$ cat src/rtl/spi_arb_pkg.sv
// Shared types and constants for the SPI arbiter.
//   arb_state_e : transaction state of the arbiter FSM
//   ARB_WIDTH   : default SPI word width (matches the SPIMaster instance)
package spi_arb_pkg;

   localparam int ARB_WIDTH = 26;

   typedef enum logic [1:0] {
      IDLE    = 2'd0,
      ISSUE   = 2'd1,
      WAIT    = 2'd2,
      DELIVER = 2'd3
   } arb_state_e;

endpackage

$ cat src/rtl/rr_pick.sv
// Combinational round-robin priority encoder.
//   valid_i : per-requester pending flags
//   ptr_i   : index with highest priority this round
//   grant_o : first pending index found searching ptr, ptr+1, ... mod NREQ
//   any_o   : at least one requester pending (grant_o is 0 otherwise)
module rr_pick #(
   parameter  int NREQ = 4,
   localparam int PW   = (NREQ > 1) ? $clog2(NREQ) : 1
) (
   input  logic [NREQ-1:0] valid_i,
   input  logic [PW-1:0]   ptr_i,
   output logic [PW-1:0]   grant_o,
   output logic            any_o
);

   int idx;

   // Scan from the lowest priority offset upward so the offset closest to
   // ptr_i is written last and wins.
   always_comb begin
      grant_o = '0;
      any_o   = |valid_i;
      idx     = 0;
      for (int k = NREQ - 1; k >= 0; k--) begin
         idx = int'(ptr_i) + k;
         if (idx >= NREQ) idx = idx - NREQ;
         if (valid_i[idx]) grant_o = PW'(idx);
      end
   end

endmodule

$ cat src/rtl/spi_arbiter.sv
// Shares one SPIMaster between NREQ clients. Each client owns a one-entry
// holding register; a round-robin scheduler issues one SPI transaction at a
// time and routes the response back to its owner only. An optional timeout
// error-completes a transfer whose response never arrives.
//
// Ports:
//   CLK, nRST                    clock, async active-low reset
//   req_enq__ENA/RDY, req_data   per-client request enq (word i at [i*WIDTH +: WIDTH])
//   spi_req_enq__ENA/RDY, _data  request to SPIMaster
//   spi_rsp_enq__ENA/RDY, _data  response from SPIMaster
//   rsp_enq__ENA/RDY             per-client response enq (ENA one-hot or zero)
//   rsp_data, rsp_err            shared response word; err = timed out, data 0
//   busy                         a transaction is in flight
//
// state   | meaning
// --------+-----------------------------------------------------------
// IDLE    | no transaction; grant next pending client round-robin
// ISSUE   | present hold[owner] to SPIMaster until accepted
// WAIT    | waiting for the SPI response, timer running
// DELIVER | present response/error to owner until accepted
module spi_arbiter
   import spi_arb_pkg::*;
#(
   parameter int NREQ    = 4,
   parameter int WIDTH   = ARB_WIDTH,
   parameter int TIMEOUT = 1024
) (
   input  logic                  CLK,
   input  logic                  nRST,
   input  logic [NREQ-1:0]       req_enq__ENA,
   output logic [NREQ-1:0]       req_enq__RDY,
   input  logic [NREQ*WIDTH-1:0] req_data,
   output logic                  spi_req_enq__ENA,
   input  logic                  spi_req_enq__RDY,
   output logic [WIDTH-1:0]      spi_req_data,
   input  logic                  spi_rsp_enq__ENA,
   output logic                  spi_rsp_enq__RDY,
   input  logic [WIDTH-1:0]      spi_rsp_data,
   output logic [NREQ-1:0]       rsp_enq__ENA,
   input  logic [NREQ-1:0]       rsp_enq__RDY,
   output logic [WIDTH-1:0]      rsp_data,
   output logic                  rsp_err,
   output logic                  busy
);

   localparam int PW = $clog2(NREQ);
   // With the timeout disabled the timer only needs to exist; one bit that
   // saturates is enough.
   localparam int TW = (TIMEOUT > 0) ? $clog2(TIMEOUT + 1) : 1;

   arb_state_e       state_q, state_d;
   logic [NREQ-1:0]  valid_q, valid_d;
   logic [WIDTH-1:0] hold_q [NREQ];
   logic [PW-1:0]    ptr_q, ptr_d;
   logic [PW-1:0]    owner_q, owner_d;
   logic [TW-1:0]    timer_q, timer_d;
   logic [WIDTH-1:0] rsp_q, rsp_d;
   logic             err_q, err_d;

   logic [NREQ-1:0]  req_fire;
   logic [PW-1:0]    grant;
   logic             any;

   assign req_enq__RDY = ~valid_q;
   assign req_fire     = req_enq__ENA & ~valid_q;
   assign busy         = (state_q != IDLE);

   rr_pick #(.NREQ(NREQ)) u_pick (
      .valid_i (valid_q),
      .ptr_i   (ptr_q),
      .grant_o (grant),
      .any_o   (any)
   );

   always_comb begin
      state_d          = state_q;
      valid_d          = valid_q | req_fire;
      ptr_d            = ptr_q;
      owner_d          = owner_q;
      timer_d          = timer_q;
      rsp_d            = rsp_q;
      err_d            = err_q;
      spi_req_enq__ENA = 1'b0;
      spi_req_data     = '0;
      spi_rsp_enq__RDY = 1'b0;
      rsp_enq__ENA     = '0;
      rsp_data         = '0;
      rsp_err          = 1'b0;

      case (state_q)
         IDLE: begin
            if (any) begin
               owner_d = grant;
               state_d = ISSUE;
            end
         end
         ISSUE: begin
            spi_req_enq__ENA = spi_req_enq__RDY;
            spi_req_data     = hold_q[owner_q];
            if (spi_req_enq__RDY) begin
               // Owner's entry cannot be refilled this cycle (its RDY is 0),
               // so clearing after the OR above is safe.
               valid_d[owner_q] = 1'b0;
               timer_d          = '0;
               state_d          = WAIT;
            end
         end
         WAIT: begin
            spi_rsp_enq__RDY = 1'b1;
            if (spi_rsp_enq__ENA) begin
               rsp_d   = spi_rsp_data;
               err_d   = 1'b0;
               state_d = DELIVER;
            end else if ((TIMEOUT != 0) && (timer_q == TW'(TIMEOUT - 1))) begin
               rsp_d   = '0;
               err_d   = 1'b1;
               state_d = DELIVER;
            end else if (timer_q != '1) begin
               timer_d = timer_q + 1'b1;
            end
         end
         DELIVER: begin
            rsp_enq__ENA[owner_q] = rsp_enq__RDY[owner_q];
            rsp_data              = rsp_q;
            rsp_err               = err_q;
            if (rsp_enq__RDY[owner_q]) begin
               ptr_d   = (owner_q == PW'(NREQ - 1)) ? '0 : owner_q + 1'b1;
               state_d = IDLE;
            end
         end
         default: state_d = IDLE;
      endcase
   end

   always_ff @(posedge CLK or negedge nRST) begin
      if (!nRST) begin
         state_q <= IDLE;
         valid_q <= '0;
         ptr_q   <= '0;
         owner_q <= '0;
         timer_q <= '0;
         rsp_q   <= '0;
         err_q   <= 1'b0;
      end else begin
         state_q <= state_d;
         valid_q <= valid_d;
         ptr_q   <= ptr_d;
         owner_q <= owner_d;
         timer_q <= timer_d;
         rsp_q   <= rsp_d;
         err_q   <= err_d;
      end
   end

   always_ff @(posedge CLK or negedge nRST) begin
      if (!nRST) begin
         for (int i = 0; i < NREQ; i++) hold_q[i] <= '0;
      end else begin
         for (int i = 0; i < NREQ; i++) begin
            if (req_fire[i]) hold_q[i] <= req_data[i*WIDTH +: WIDTH];
         end
      end
   end

endmodule

$ cat config.mk
export PLATFORM = asap7
export DESIGN_NAME = spi_arbiter
export DESIGN_NICKNAME = d
export VERILOG_FILES = /design/src/rtl/spi_arb_pkg.sv /design/src/rtl/rr_pick.sv /design/src/rtl/spi_arbiter.sv
export SDC_FILE = /design/constraint.sdc
export NUM_CORES = 1
export LEC_CHECK = 0
export BUFFER_PORTS_ARGS = -buffer_cell BUFx2_ASAP7_75t_R
export CORE_ASPECT_RATIO = 1.4
export CORE_MARGIN = 0.5
export CORE_UTILIZATION = 60
export CORNER = TC
export CTS_CLUSTER_DIAMETER = 40
export CTS_CLUSTER_SIZE = 30
export DETAILED_ROUTE_END_ITERATION = 12
export GPL_TIMING_DRIVEN = 0
export MAX_ROUTING_LAYER = M5
export PLACE_DENSITY = 0.88
export SYNTH_ARGS = -nofsm -noshare
export SYNTH_HDL_FRONTEND = slang
export SYNTH_SLANG_ARGS = --single-unit
export TNS_END_PERCENT = 20
$ cat constraint.sdc
# times in ps, capacitances in fF
create_clock -name CLK -period 855 [get_ports CLK]
set_input_delay 213.75 -clock CLK [delete_from_list [all_inputs] [get_ports CLK]]
set_output_delay 213.75 -clock CLK [all_outputs]
set_load 1 [all_outputs]
==> impl_metrics.py, run 1 <==
metrics = {
    "run_status": {
        "status": "finished clean",
    },
    "logic_synthesis": {
        "synth-seq-area-share_pct": 50.0,
        "async_flop_share_pct": 100,
        "ys_warn_count": 1,
        "netlist_top_cells_area": "DFFASRHQNx1 50%, AO21x1 8.7%, NOR2x1 8.0%, OA211x2 6.3%, NAND2x1 4.7%",
        "yosysTopAreaCellShare_pct": 50.0,
        "synth_area_um2": 115,
        "synthCells": 819,
        "synth_seq_cells": 152,
        "yosys.area.top_type": "DFFASRHQNx1",
        "yosysUniqueCellTypes": 31,
        "synth-main-ff-cell": "DFFASRHQNx1",
        "avgSynthCellArea_um2": 0.141,
    },
    "global_routing": {
        "grt_pass1_wl_mm": 4.09,
        "grt_use_total_pct": 19.0,
        "grt_remaining_overflow": 0,
        "grt_pass1_vias": 8608,
        "grt_max_degree": 59,
    },
    "clocking": {
        "cts_tree": "done",
        "insertion_delay_ps": 85,
        "cts-root-buf": "BUFx4",
        "postCtsSetupRepairBufs": 0,
        "cts_resized": 0,
        "cts_sinks": 152,
        "htree_levels": 4,
        "cts_hold_buf": 0,
        "cts_buffers": 17,
        "clock_path_buffers": 2,
        "clkTransAtPathRegs_ps": 17,
    },
    "cells_and_area": {
        "seqCellArea_um2": 57.6,
        "syn_to_final_growth_pct": 26.9,
        "final_cell_mix": "258 x BUFx2, 152 x DFFASRHQNx1, 152 x TIEHIx1",
        "multiInputGateArea_um2": 48.5,
        "drive_gt1_share_pct": 36.3,
        "final_common_cell": "BUFx2",
        "fillers": 947,
        "diodes": 0,
        "nets": 1337,
    },
    "floorplanning": {
        "fp.dieW_um": 12.7,
        "dieArea_um2": 221,
        "die_h_um": 17.4,
        "ios": 206,
        "rows": 60,
        "start_util_pct": 61.0,
        "coreArea_um2": 189,
    },
    "critical_path": {
        "cp.required_ps": 641,
        "crit_arrival_ps": 368,
        "worstSetupPathType": "flop to output port",
        "r2r_cells": 6,
        "path_max_fanout": 10,
        "reg2reg_slack_ps": 520,
        "end_kind": "output port",
        "reg2reg_to": "rsp_q[11]",
        "setup.worst_path.start_class": "flop",
        "rr_startpoint": "timer_q[0]",
    },
    "hold_path": {
        "holdCritPathClass": "flop to flop",
        "worstHoldPathCells": 2,
        "hp-start": "rsp_q[23]",
        "hold_path_end": "rsp_q[23]",
    },
    "placement": {
        "port_buffers": 204,
        "globalplace.congestion": 0.637,
        "place_hpwl_mm": 2.02,
    },
    "sta": {
        "setup_viol": 0,
        "fin_crit_sh_pct": 68.0,
        "fin_tns_setup_ps": 0,
        "rsz0062_at_grt": "no",
        "skew_ps": 5.59,
        "tightest_slew_ps": 132,
        "max_freq_mhz": 1720,
        "final_max_slew_viol_count": 0,
        "min_period_ps": 581,
        "slew_headroom_pct": 58.7,
        "hold_viol_final": 0,
    },
    "routing": {
        "wl_per_cell_um": 1.96,
        "via_per_inst": 6.79,
        "dr.pass1.iters": 4,
        "drtIter0Drc": 232,
        "dr_total_vias": 9021,
        "routed_wl_mm": 2.61,
        "drc": 0,
        "ant_nets": 0,
    },
    "power_and_ir_drop": {
        "leakagePower_nw": 100,
        "ir_drop_mv": 2.21,
        "power.total_mw": 1.13,
        "p_per_area_nw_per_um2": 7750,
    },
    "run": {
        "drv_cap": 0,
    },
}
## flip-flops by register name, summed over array words and instances (netlist names)
register and count:
valid_q 4, rsp_q 26, state_q 2, err_q 1, hold_q 104, owner_q 2
ptr_q 2, timer_q 11
## per-stage QoR
step                      util [%]  worst slack, ps  area [um2]  cells  hold slack (ps)
after global placement        74.2              277         140   1294             67.2
after floorplan                  -              325         122    970             66.3
final                         77.4              274         146   1328             67.2
after CTS                     77.4              274         146   1328             67.4
after global routing          77.4              261         146   1328             68.9
after detailed placement      74.7              276         141   1296             67.8
## synthesized netlist by cell type (6+ instances only)
library cell,count
OA211x2,62
AND2x2,34
BUFx2,54
NOR2x1,106
AND3x1,12
DFFASRHQNx1,152
AO21x1,114
AO32x1,28
OR3x1,12
OA21x2,37
OR4x1,6
INVx1,108
NAND2x1,62
## worst max-delay path: stages, from the launching register on
cell	delay, ps
DFFASRHQNx1	54
BUFx2	33
BUFx2	41
BUFx2	50
NAND2x1	16
OA211x2	37
OA21x2	26
BUFx2	20
## per-layer routing
layer / routed length (um) / GRT usage, %
M6: 0 / -
M2: 795 / 30.8
M3: 1410 / 32.3
M5: 110 / 4.64
M7: 0 / -
M4: 293 / 3.48
## cells by family after synthesis
logic type,count (synthesis),share of synthesized area [%]
other,1,0.0380
xor gates and xnor gates,1,0.139
buffers and inverters,165,7.90
and+or+nand+nor,244,19.0
DFF,152,50.0
AOI/OAI and AO/OA,256,22.9
## worst max-delay path by stage
stage                                from                to  slack, ps
final                          owner_q[0]  spi_req_data[13]        274
after global routing           owner_q[0]  spi_req_data[13]        261
after CTS                      owner_q[0]  spi_req_data[13]        274
after detailed placement  rsp_enq__RDY[0]   rsp_enq__ENA[1]        276
after global placement    rsp_enq__RDY[0]   rsp_enq__ENA[1]        277
after floorplan           rsp_enq__RDY[0]   rsp_enq__ENA[0]        325
## cell type report
class	instances	share of cell area, %
Multi-Input combinational cell	501	33.1
Tap cell	120	2.39
Timing Repair Buffer	206	10.8
Sequential cell	152	39.4
Clock buffer	20	2.61
Buffer	57	2.99
Inverter	108	3.23
Clock inverter	12	0.907
Tie cell	152	4.55
## where the power goes
| group | switching [mW] | internal (mW) | leakage, nW |
|---|---|---|---|
| registers | 0.0758 | 0.352 | 26.6 |
| clock network | 0.0876 | 0.0990 | 6.99 |
| logic | 0.245 | 0.274 | 66.6 |
| total | 0.408 | 0.725 | 100 |
No activity file was read; power rests on OpenSTA's default activity.
==> inputs of run 2 (changes only) <==
- CORE_UTILIZATION: 60 -> 50
- PLACE_DENSITY: 0.88 -> 0.79
- clock period: 855 -> 490 ps (I/O delays scaled with it)
==> run 2 against run 1 <==
Effect of this change:
- clock power rose by 82%
- largest power group unchanged
- cell area up 0.48%
- sequential power grew 74%
- sequential share of layout area is 0.19 points lower
- highest routed layer unchanged
- hold slack got worse by 11 ps
- total power is 75% higher
- global-route usage shrank 3.2 points
- flip-flop and latch count did not move
- setup slack got worse by 270 ps
==> impl_metrics.py, run 2 (synthesis results as in run 1) <==
metrics = {
    "floorplanning": {
        "ios": 206,
        "dieArea_um2": 262,
        "coreArea_um2": 227,
        "fp.dieW_um": 13.8,
        "start_util_pct": 50.7,
        "rows": 66,
        "die_h_um": 19.0,
    },
    "placement": {
        "place_area_um2": 142,
        "place_hpwl_mm": 2.05,
        "dpl_worst_slack_ps": 95.2,
        "globalplace.congestion": 0.676,
        "port_buffers": 204,
    },
    "routing": {
        "dr_wl_m3_mm": 1.38,
        "via_per_inst": 6.64,
        "routed_wl_mm": 2.60,
        "wl_m4_um": 273,
        "drtIter0Drc": 215,
        "ant_nets": 0,
        "dr.pass1.iters": 4,
        "drc": 0,
        "m2_length_um": 843,
        "dr_total_vias": 8909,
        "top_layer_used": "M5",
        "wl_per_cell_um": 1.94,
    },
    "clocking": {
        "insertion_delay_ps": 85,
        "cts-root-buf": "BUFx4",
        "clkTransAtPathRegs_ps": 16,
        "cts_buffers": 17,
        "cts_sinks": 152,
        "clock_path_buffers": 2,
        "htree_levels": 4,
        "postCtsSetupRepairBufs": 0,
        "cts_tree": "done",
    },
    "cells_and_area": {
        "final_common_cell": "BUFx2",
        "top_regs": "hold_q (104), rsp_q (26), timer_q (11)",
        "largest_register_ffs": 104,
        "drive_gt1_share_pct": 36.3,
        "nets": 1338,
        "final_cell_mix": "258 x BUFx2, 152 x DFFASRHQNx1, 152 x TIEHIx1",
        "final_core_util_pct": 64.7,
        "fin_area_um2": 147,
        "max_flop_register": "hold_q",
        "syn_to_final_growth_pct": 27.5,
        "diodes": 0,
    },
    "critical_path": {
        "crit_buf_inv": 4,
        "max_stage_delay_ps": 55,
        "reg2reg_slack_ps": 152,
        "cp.required_ps": 368,
        "cp_cell_sequence": "BUFx2, BUFx2, BUFx2, NAND2x1, OA211x2, OA21x2, BUFx2",
        "slowest_stage": "DFFASRHQNx1",
        "cp_common_cell": "BUFx2",
        "crit_arrival_ps": 365,
        "worstSetupPathType": "flop to output port",
        "path_max_fanout": 10,
        "critPathTopFamily": "buffers and inverters",
        "end_kind": "output port",
        "setup.worst_path.start_class": "flop",
    },
    "global_routing": {
        "grt_pass1_vias": 8377,
        "grt_max_degree": 55,
        "grt_pass1_wl_mm": 4.05,
        "grt_remaining_overflow": 0,
        "grt_use_total_pct": 15.8,
    },
    "sta": {
        "fin_crit_sh_pct": 99.5,
        "skew_ps": 5.62,
        "hold_viol_final": 0,
        "slew_headroom_pct": 54.1,
        "min_period_ps": 487,
        "rsz0062_at_grt": "yes",
        "setup_ws_ps": 2.51,
        "tightest_slew_ps": 147,
        "setup_viol": 0,
        "max_freq_mhz": 2050,
        "final_max_slew_viol_count": 0,
    },
    "power_and_ir_drop": {
        "p_per_area_nw_per_um2": 13500,
        "leakagePower_nw": 101,
        "ir_drop_mv": 4.07,
        "power.total_mw": 1.99,
    },
    "hold_path": {
        "holdCritPathClass": "primary input to flop",
    },
    "run": {
        "drv_cap": 0,
    },
    "run_status": {
        "status": "finished clean",
    },
}
-- run 2: changes by cell type in the layout (fill, tap and decap cells not counted), moves of 2 or more --
cell / before / now
BUFx10: 17 / 20
BUFx16f: 0 / 3
BUFx24: 2 / 0
INVx5: 3 / 0
-- run 2: worst register-to-register path, stage delays in order, from the launching register on --
cell and delay (ps):
DFFASRHQNx1 84, OR5x1 58, BUFx6f 25, OR4x2 57, AO21x2 42, BUFx6f 30
AO32x1 32
-- run 2: worst paths after layout --
path / from / end / cells past startpoint
max: owner_q[0] / spi_req_data[24] / 7
min: req_data[58] / hold_q[32] / 2
max reg2reg: timer_q[0] / rsp_q[19] / 6
min reg2reg: rsp_q[15] / rsp_q[15] / 2
max in group asynchronous: nRST / rsp_q[13] / 3
min in group asynchronous: nRST / hold_q[50] / 1
-- run 2: per-layer routing --
| metal | track usage, % | up-vias |
|---|---|---|
| M5 | 3.85 | 0 |
| M7 | - | - |
| M6 | - | 0 |
| M3 | 26.9 | 613 |
| M2 | 25.6 | 4831 |
| M4 | 2.71 | 124 |
| M1 | - | 3341 |
-- run 2: stage by stage --
stage               cells  setup TNS, ps  hold WS [ps]
finish               1341              0          56.6
global route         1341           -167          52.1
CTS                  1341              0          54.0
detailed placement   1309              0          67.8
global placement     1306              0          67.2
floorplan             970              0          66.3
-- run 2: repair_timing --
action,4_1_cts,5_1_grt
setup endpoints to repair,0,26
resized for setup,0,1
hold buffers,0,0
-- run 2: area by class of cell --
class / count / area, um2
repair buffers: 207 / 15.9
multi-input cells: 501 / 48.5
plain buffers: 57 / 4.39
fillers: 1229 / 80.1
tie cells: 152 / 6.65
well taps: 132 / 3.85
flip-flops and latches: 152 / 57.6
inverters: 108 / 4.72
clock inverters: 8 / 0.889
clock buffers: 24 / 4.51
-- run 2: power by group --
part	switching, mW	internal, mW
logic	0.424	0.478
clock network	0.145	0.195
registers	0.130	0.614
total	0.699	1.29
==> inputs of run 3 (changes only) <==
- BUFFER_PORTS_ARGS: -buffer_cell BUFx2_ASAP7_75t_R -> default
- CORE_UTILIZATION: 50 -> 57
- DONT_BUFFER_PORTS: default -> 1
- PLACE_DENSITY: 0.79 -> 0.78
- SKIP_CTS_REPAIR_TIMING: default -> 1
==> run 3 against run 2 <==
Effect of this change:
- the run now ends with slew limit unresolved
- wire length is 3.7% lower
- fmax increased by 4.3%
- critical path depth shrank 1
- core utilization rose by 0.73 points
- clock power is 2% higher
- largest power group unchanged
==> impl_metrics.py, run 3 (synthesis results as in run 1) <==
metrics = {
    "critical_path": {
        "worstSetupPathType": "flop to output port",
        "slowest_stage": "DFFASRHQNx1",
        "crit_arrival_ps": 345,
        "cp.required_ps": 368,
        "cp_cell_sequence": "BUFx2, BUFx2, BUFx2, NAND2x1, OA211x2, OA21x2",
        "max_stage_delay_ps": 53,
        "cp_common_cell": "BUFx2",
        "path_max_fanout": 10,
        "end_kind": "output port",
        "setup.worst_path.start_class": "flop",
    },
    "global_routing": {
        "grt_use_total_pct": 17.5,
        "grt_max_degree": 153,
        "grt_pass1_vias": 7469,
        "grt_pass1_wl_mm": 3.79,
        "grt_remaining_overflow": 0,
    },
    "clocking": {
        "clkTransAtPathRegs_ps": 15,
        "htree_levels": 4,
        "insertion_delay_ps": 85,
        "cts_tree": "done",
        "cts_buffers": 17,
        "cts-root-buf": "BUFx4",
        "clock_path_buffers": 2,
        "cts_sinks": 152,
    },
    "routing": {
        "via_per_inst": 7.09,
        "dr_wl_m3_mm": 1.29,
        "wl_per_cell_um": 2.23,
        "ant_nets": 0,
        "drtIter0Drc": 157,
        "drc": 0,
        "dr_total_vias": 7973,
        "wl_m4_um": 307,
        "routed_wl_mm": 2.51,
        "dr.pass1.iters": 4,
        "m2_length_um": 743,
    },
    "cells_and_area": {
        "nets": 1131,
        "fillers": 1075,
        "top_regs": "hold_q (104), rsp_q (26), timer_q (11)",
        "final_cell_mix": "152 x DFFASRHQNx1, 152 x TIEHIx1, 114 x AO21x1",
        "final_core_util_pct": 65.4,
        "syn_to_final_growth_pct": 13.5,
        "final_cells": 1125,
        "drive_gt1_share_pct": 23.1,
        "largest_register_ffs": 104,
        "diodes": 0,
        "max_flop_register": "hold_q",
    },
    "sta": {
        "hold_viol_final": 0,
        "fin_tns_setup_ps": 0,
        "skew_ps": 5.51,
        "rsz0062_at_grt": "no",
        "final_max_slew_viol_count": 90,
        "max_freq_mhz": 2140,
        "min_period_ps": 468,
        "fin_crit_sh_pct": 95.4,
        "slew_headroom_pct": -54.3,
        "tightest_slew_ps": 494,
        "setup_viol": 0,
        "setup_ws_ps": 22.5,
    },
    "floorplanning": {
        "start_util_pct": 57.7,
        "die_h_um": 17.8,
        "dieArea_um2": 232,
        "rows": 62,
        "coreArea_um2": 200,
        "fp.dieW_um": 13.0,
        "ios": 206,
    },
    "hold_path": {
        "holdCritPathClass": "primary input to async pin",
    },
    "power_and_ir_drop": {
        "p_per_area_nw_per_um2": 14600,
        "ir_drop_mv": 4.94,
        "leakagePower_nw": 82.7,
    },
    "run": {
        "drv_cap": 0,
    },
    "placement": {
        "port_buffers": 0,
        "dpl_worst_slack_ps": 113,
        "placed_cells": 1094,
        "place_hpwl_mm": 1.92,
        "globalplace.congestion": 0.637,
    },
    "run_status": {
        "status": "complete, but fails checks",
        "violations": "slew limit",
    },
}
## run 3: cell types whose count changed in the layout (fill, tap and decap cells not counted), sizes merged
| cell | previous run | this run |
|---|---|---|
| BUF | 288 | 84 |
| CKINVDC | 1 | 0 |
| INV | 115 | 112 |
## run 3: path summary, 6_finish.rpt
path	from	to	slack [ps]	depth (start not counted)
worst min register to register	rsp_q[6]	rsp_q[6]	67	2
worst max-delay path	owner_q[0]	spi_req_data[14]	22	6
max in group asynchronous	nRST	hold_q[58]	321	0
min in group CLK	req_data[89]	hold_q[11]	40	1
worst max register to register	timer_q[0]	rsp_q[22]	156	6
worst min-delay path	nRST	rsp_q[20]	15	0
## run 3: report_power, final
part / internal (mW) / total, mW / switching, mW
clock: 0.209 / 0.347 / 0.138
combinational: 0.417 / 0.813 / 0.396
sequential: 0.615 / 0.747 / 0.131
total: 1.24 / 1.91 / 0.666
## run 3: worst max-delay path, delay by kind of cell, from the launching register on
| family | cells | cell delay, ps |
|---|---|---|
| AND/OR/NAND/NOR | 1 | 13 |
| buffers and inverters | 3 | 122 |
| AO/OA/AOI/OAI | 2 | 66 |
| flip-flops | 1 | 53 |
## run 3: cell type report
type	instances	area, um2	share of cell area (%)
Sequential cell	152	57.6	44.1
Multi-Input combinational cell	501	48.5	37.1
Tie cell	152	6.65	5.09
Clock buffer	27	4.99	3.81
Inverter	108	4.72	3.61
Buffer	57	4.37	3.35
Tap cell	124	3.62	2.77
Clock inverter	4	0.306	0.234
## run 3: layer usage
layer	GRT usage, %	part of all wire [%]
M7	-	0
M6	-	0
M4	5.10	12
M2	27.0	30
M3	27.8	51
M5	5.97	6.6
## run 3: through the flow
stage / cell area [um2] / hold slack [ps] / power [mW]
3_5_place_dp: 125 / 67.8 / 1.56
6_report: 131 / 14.5 / 1.91
2_1_floorplan: 122 / 66.3 / 1.46
4_1_cts: 131 / 11.6 / 1.91
3_3_place_gp: 125 / 67.3 / 1.55
5_1_grt: 131 / 7.30 / 1.97
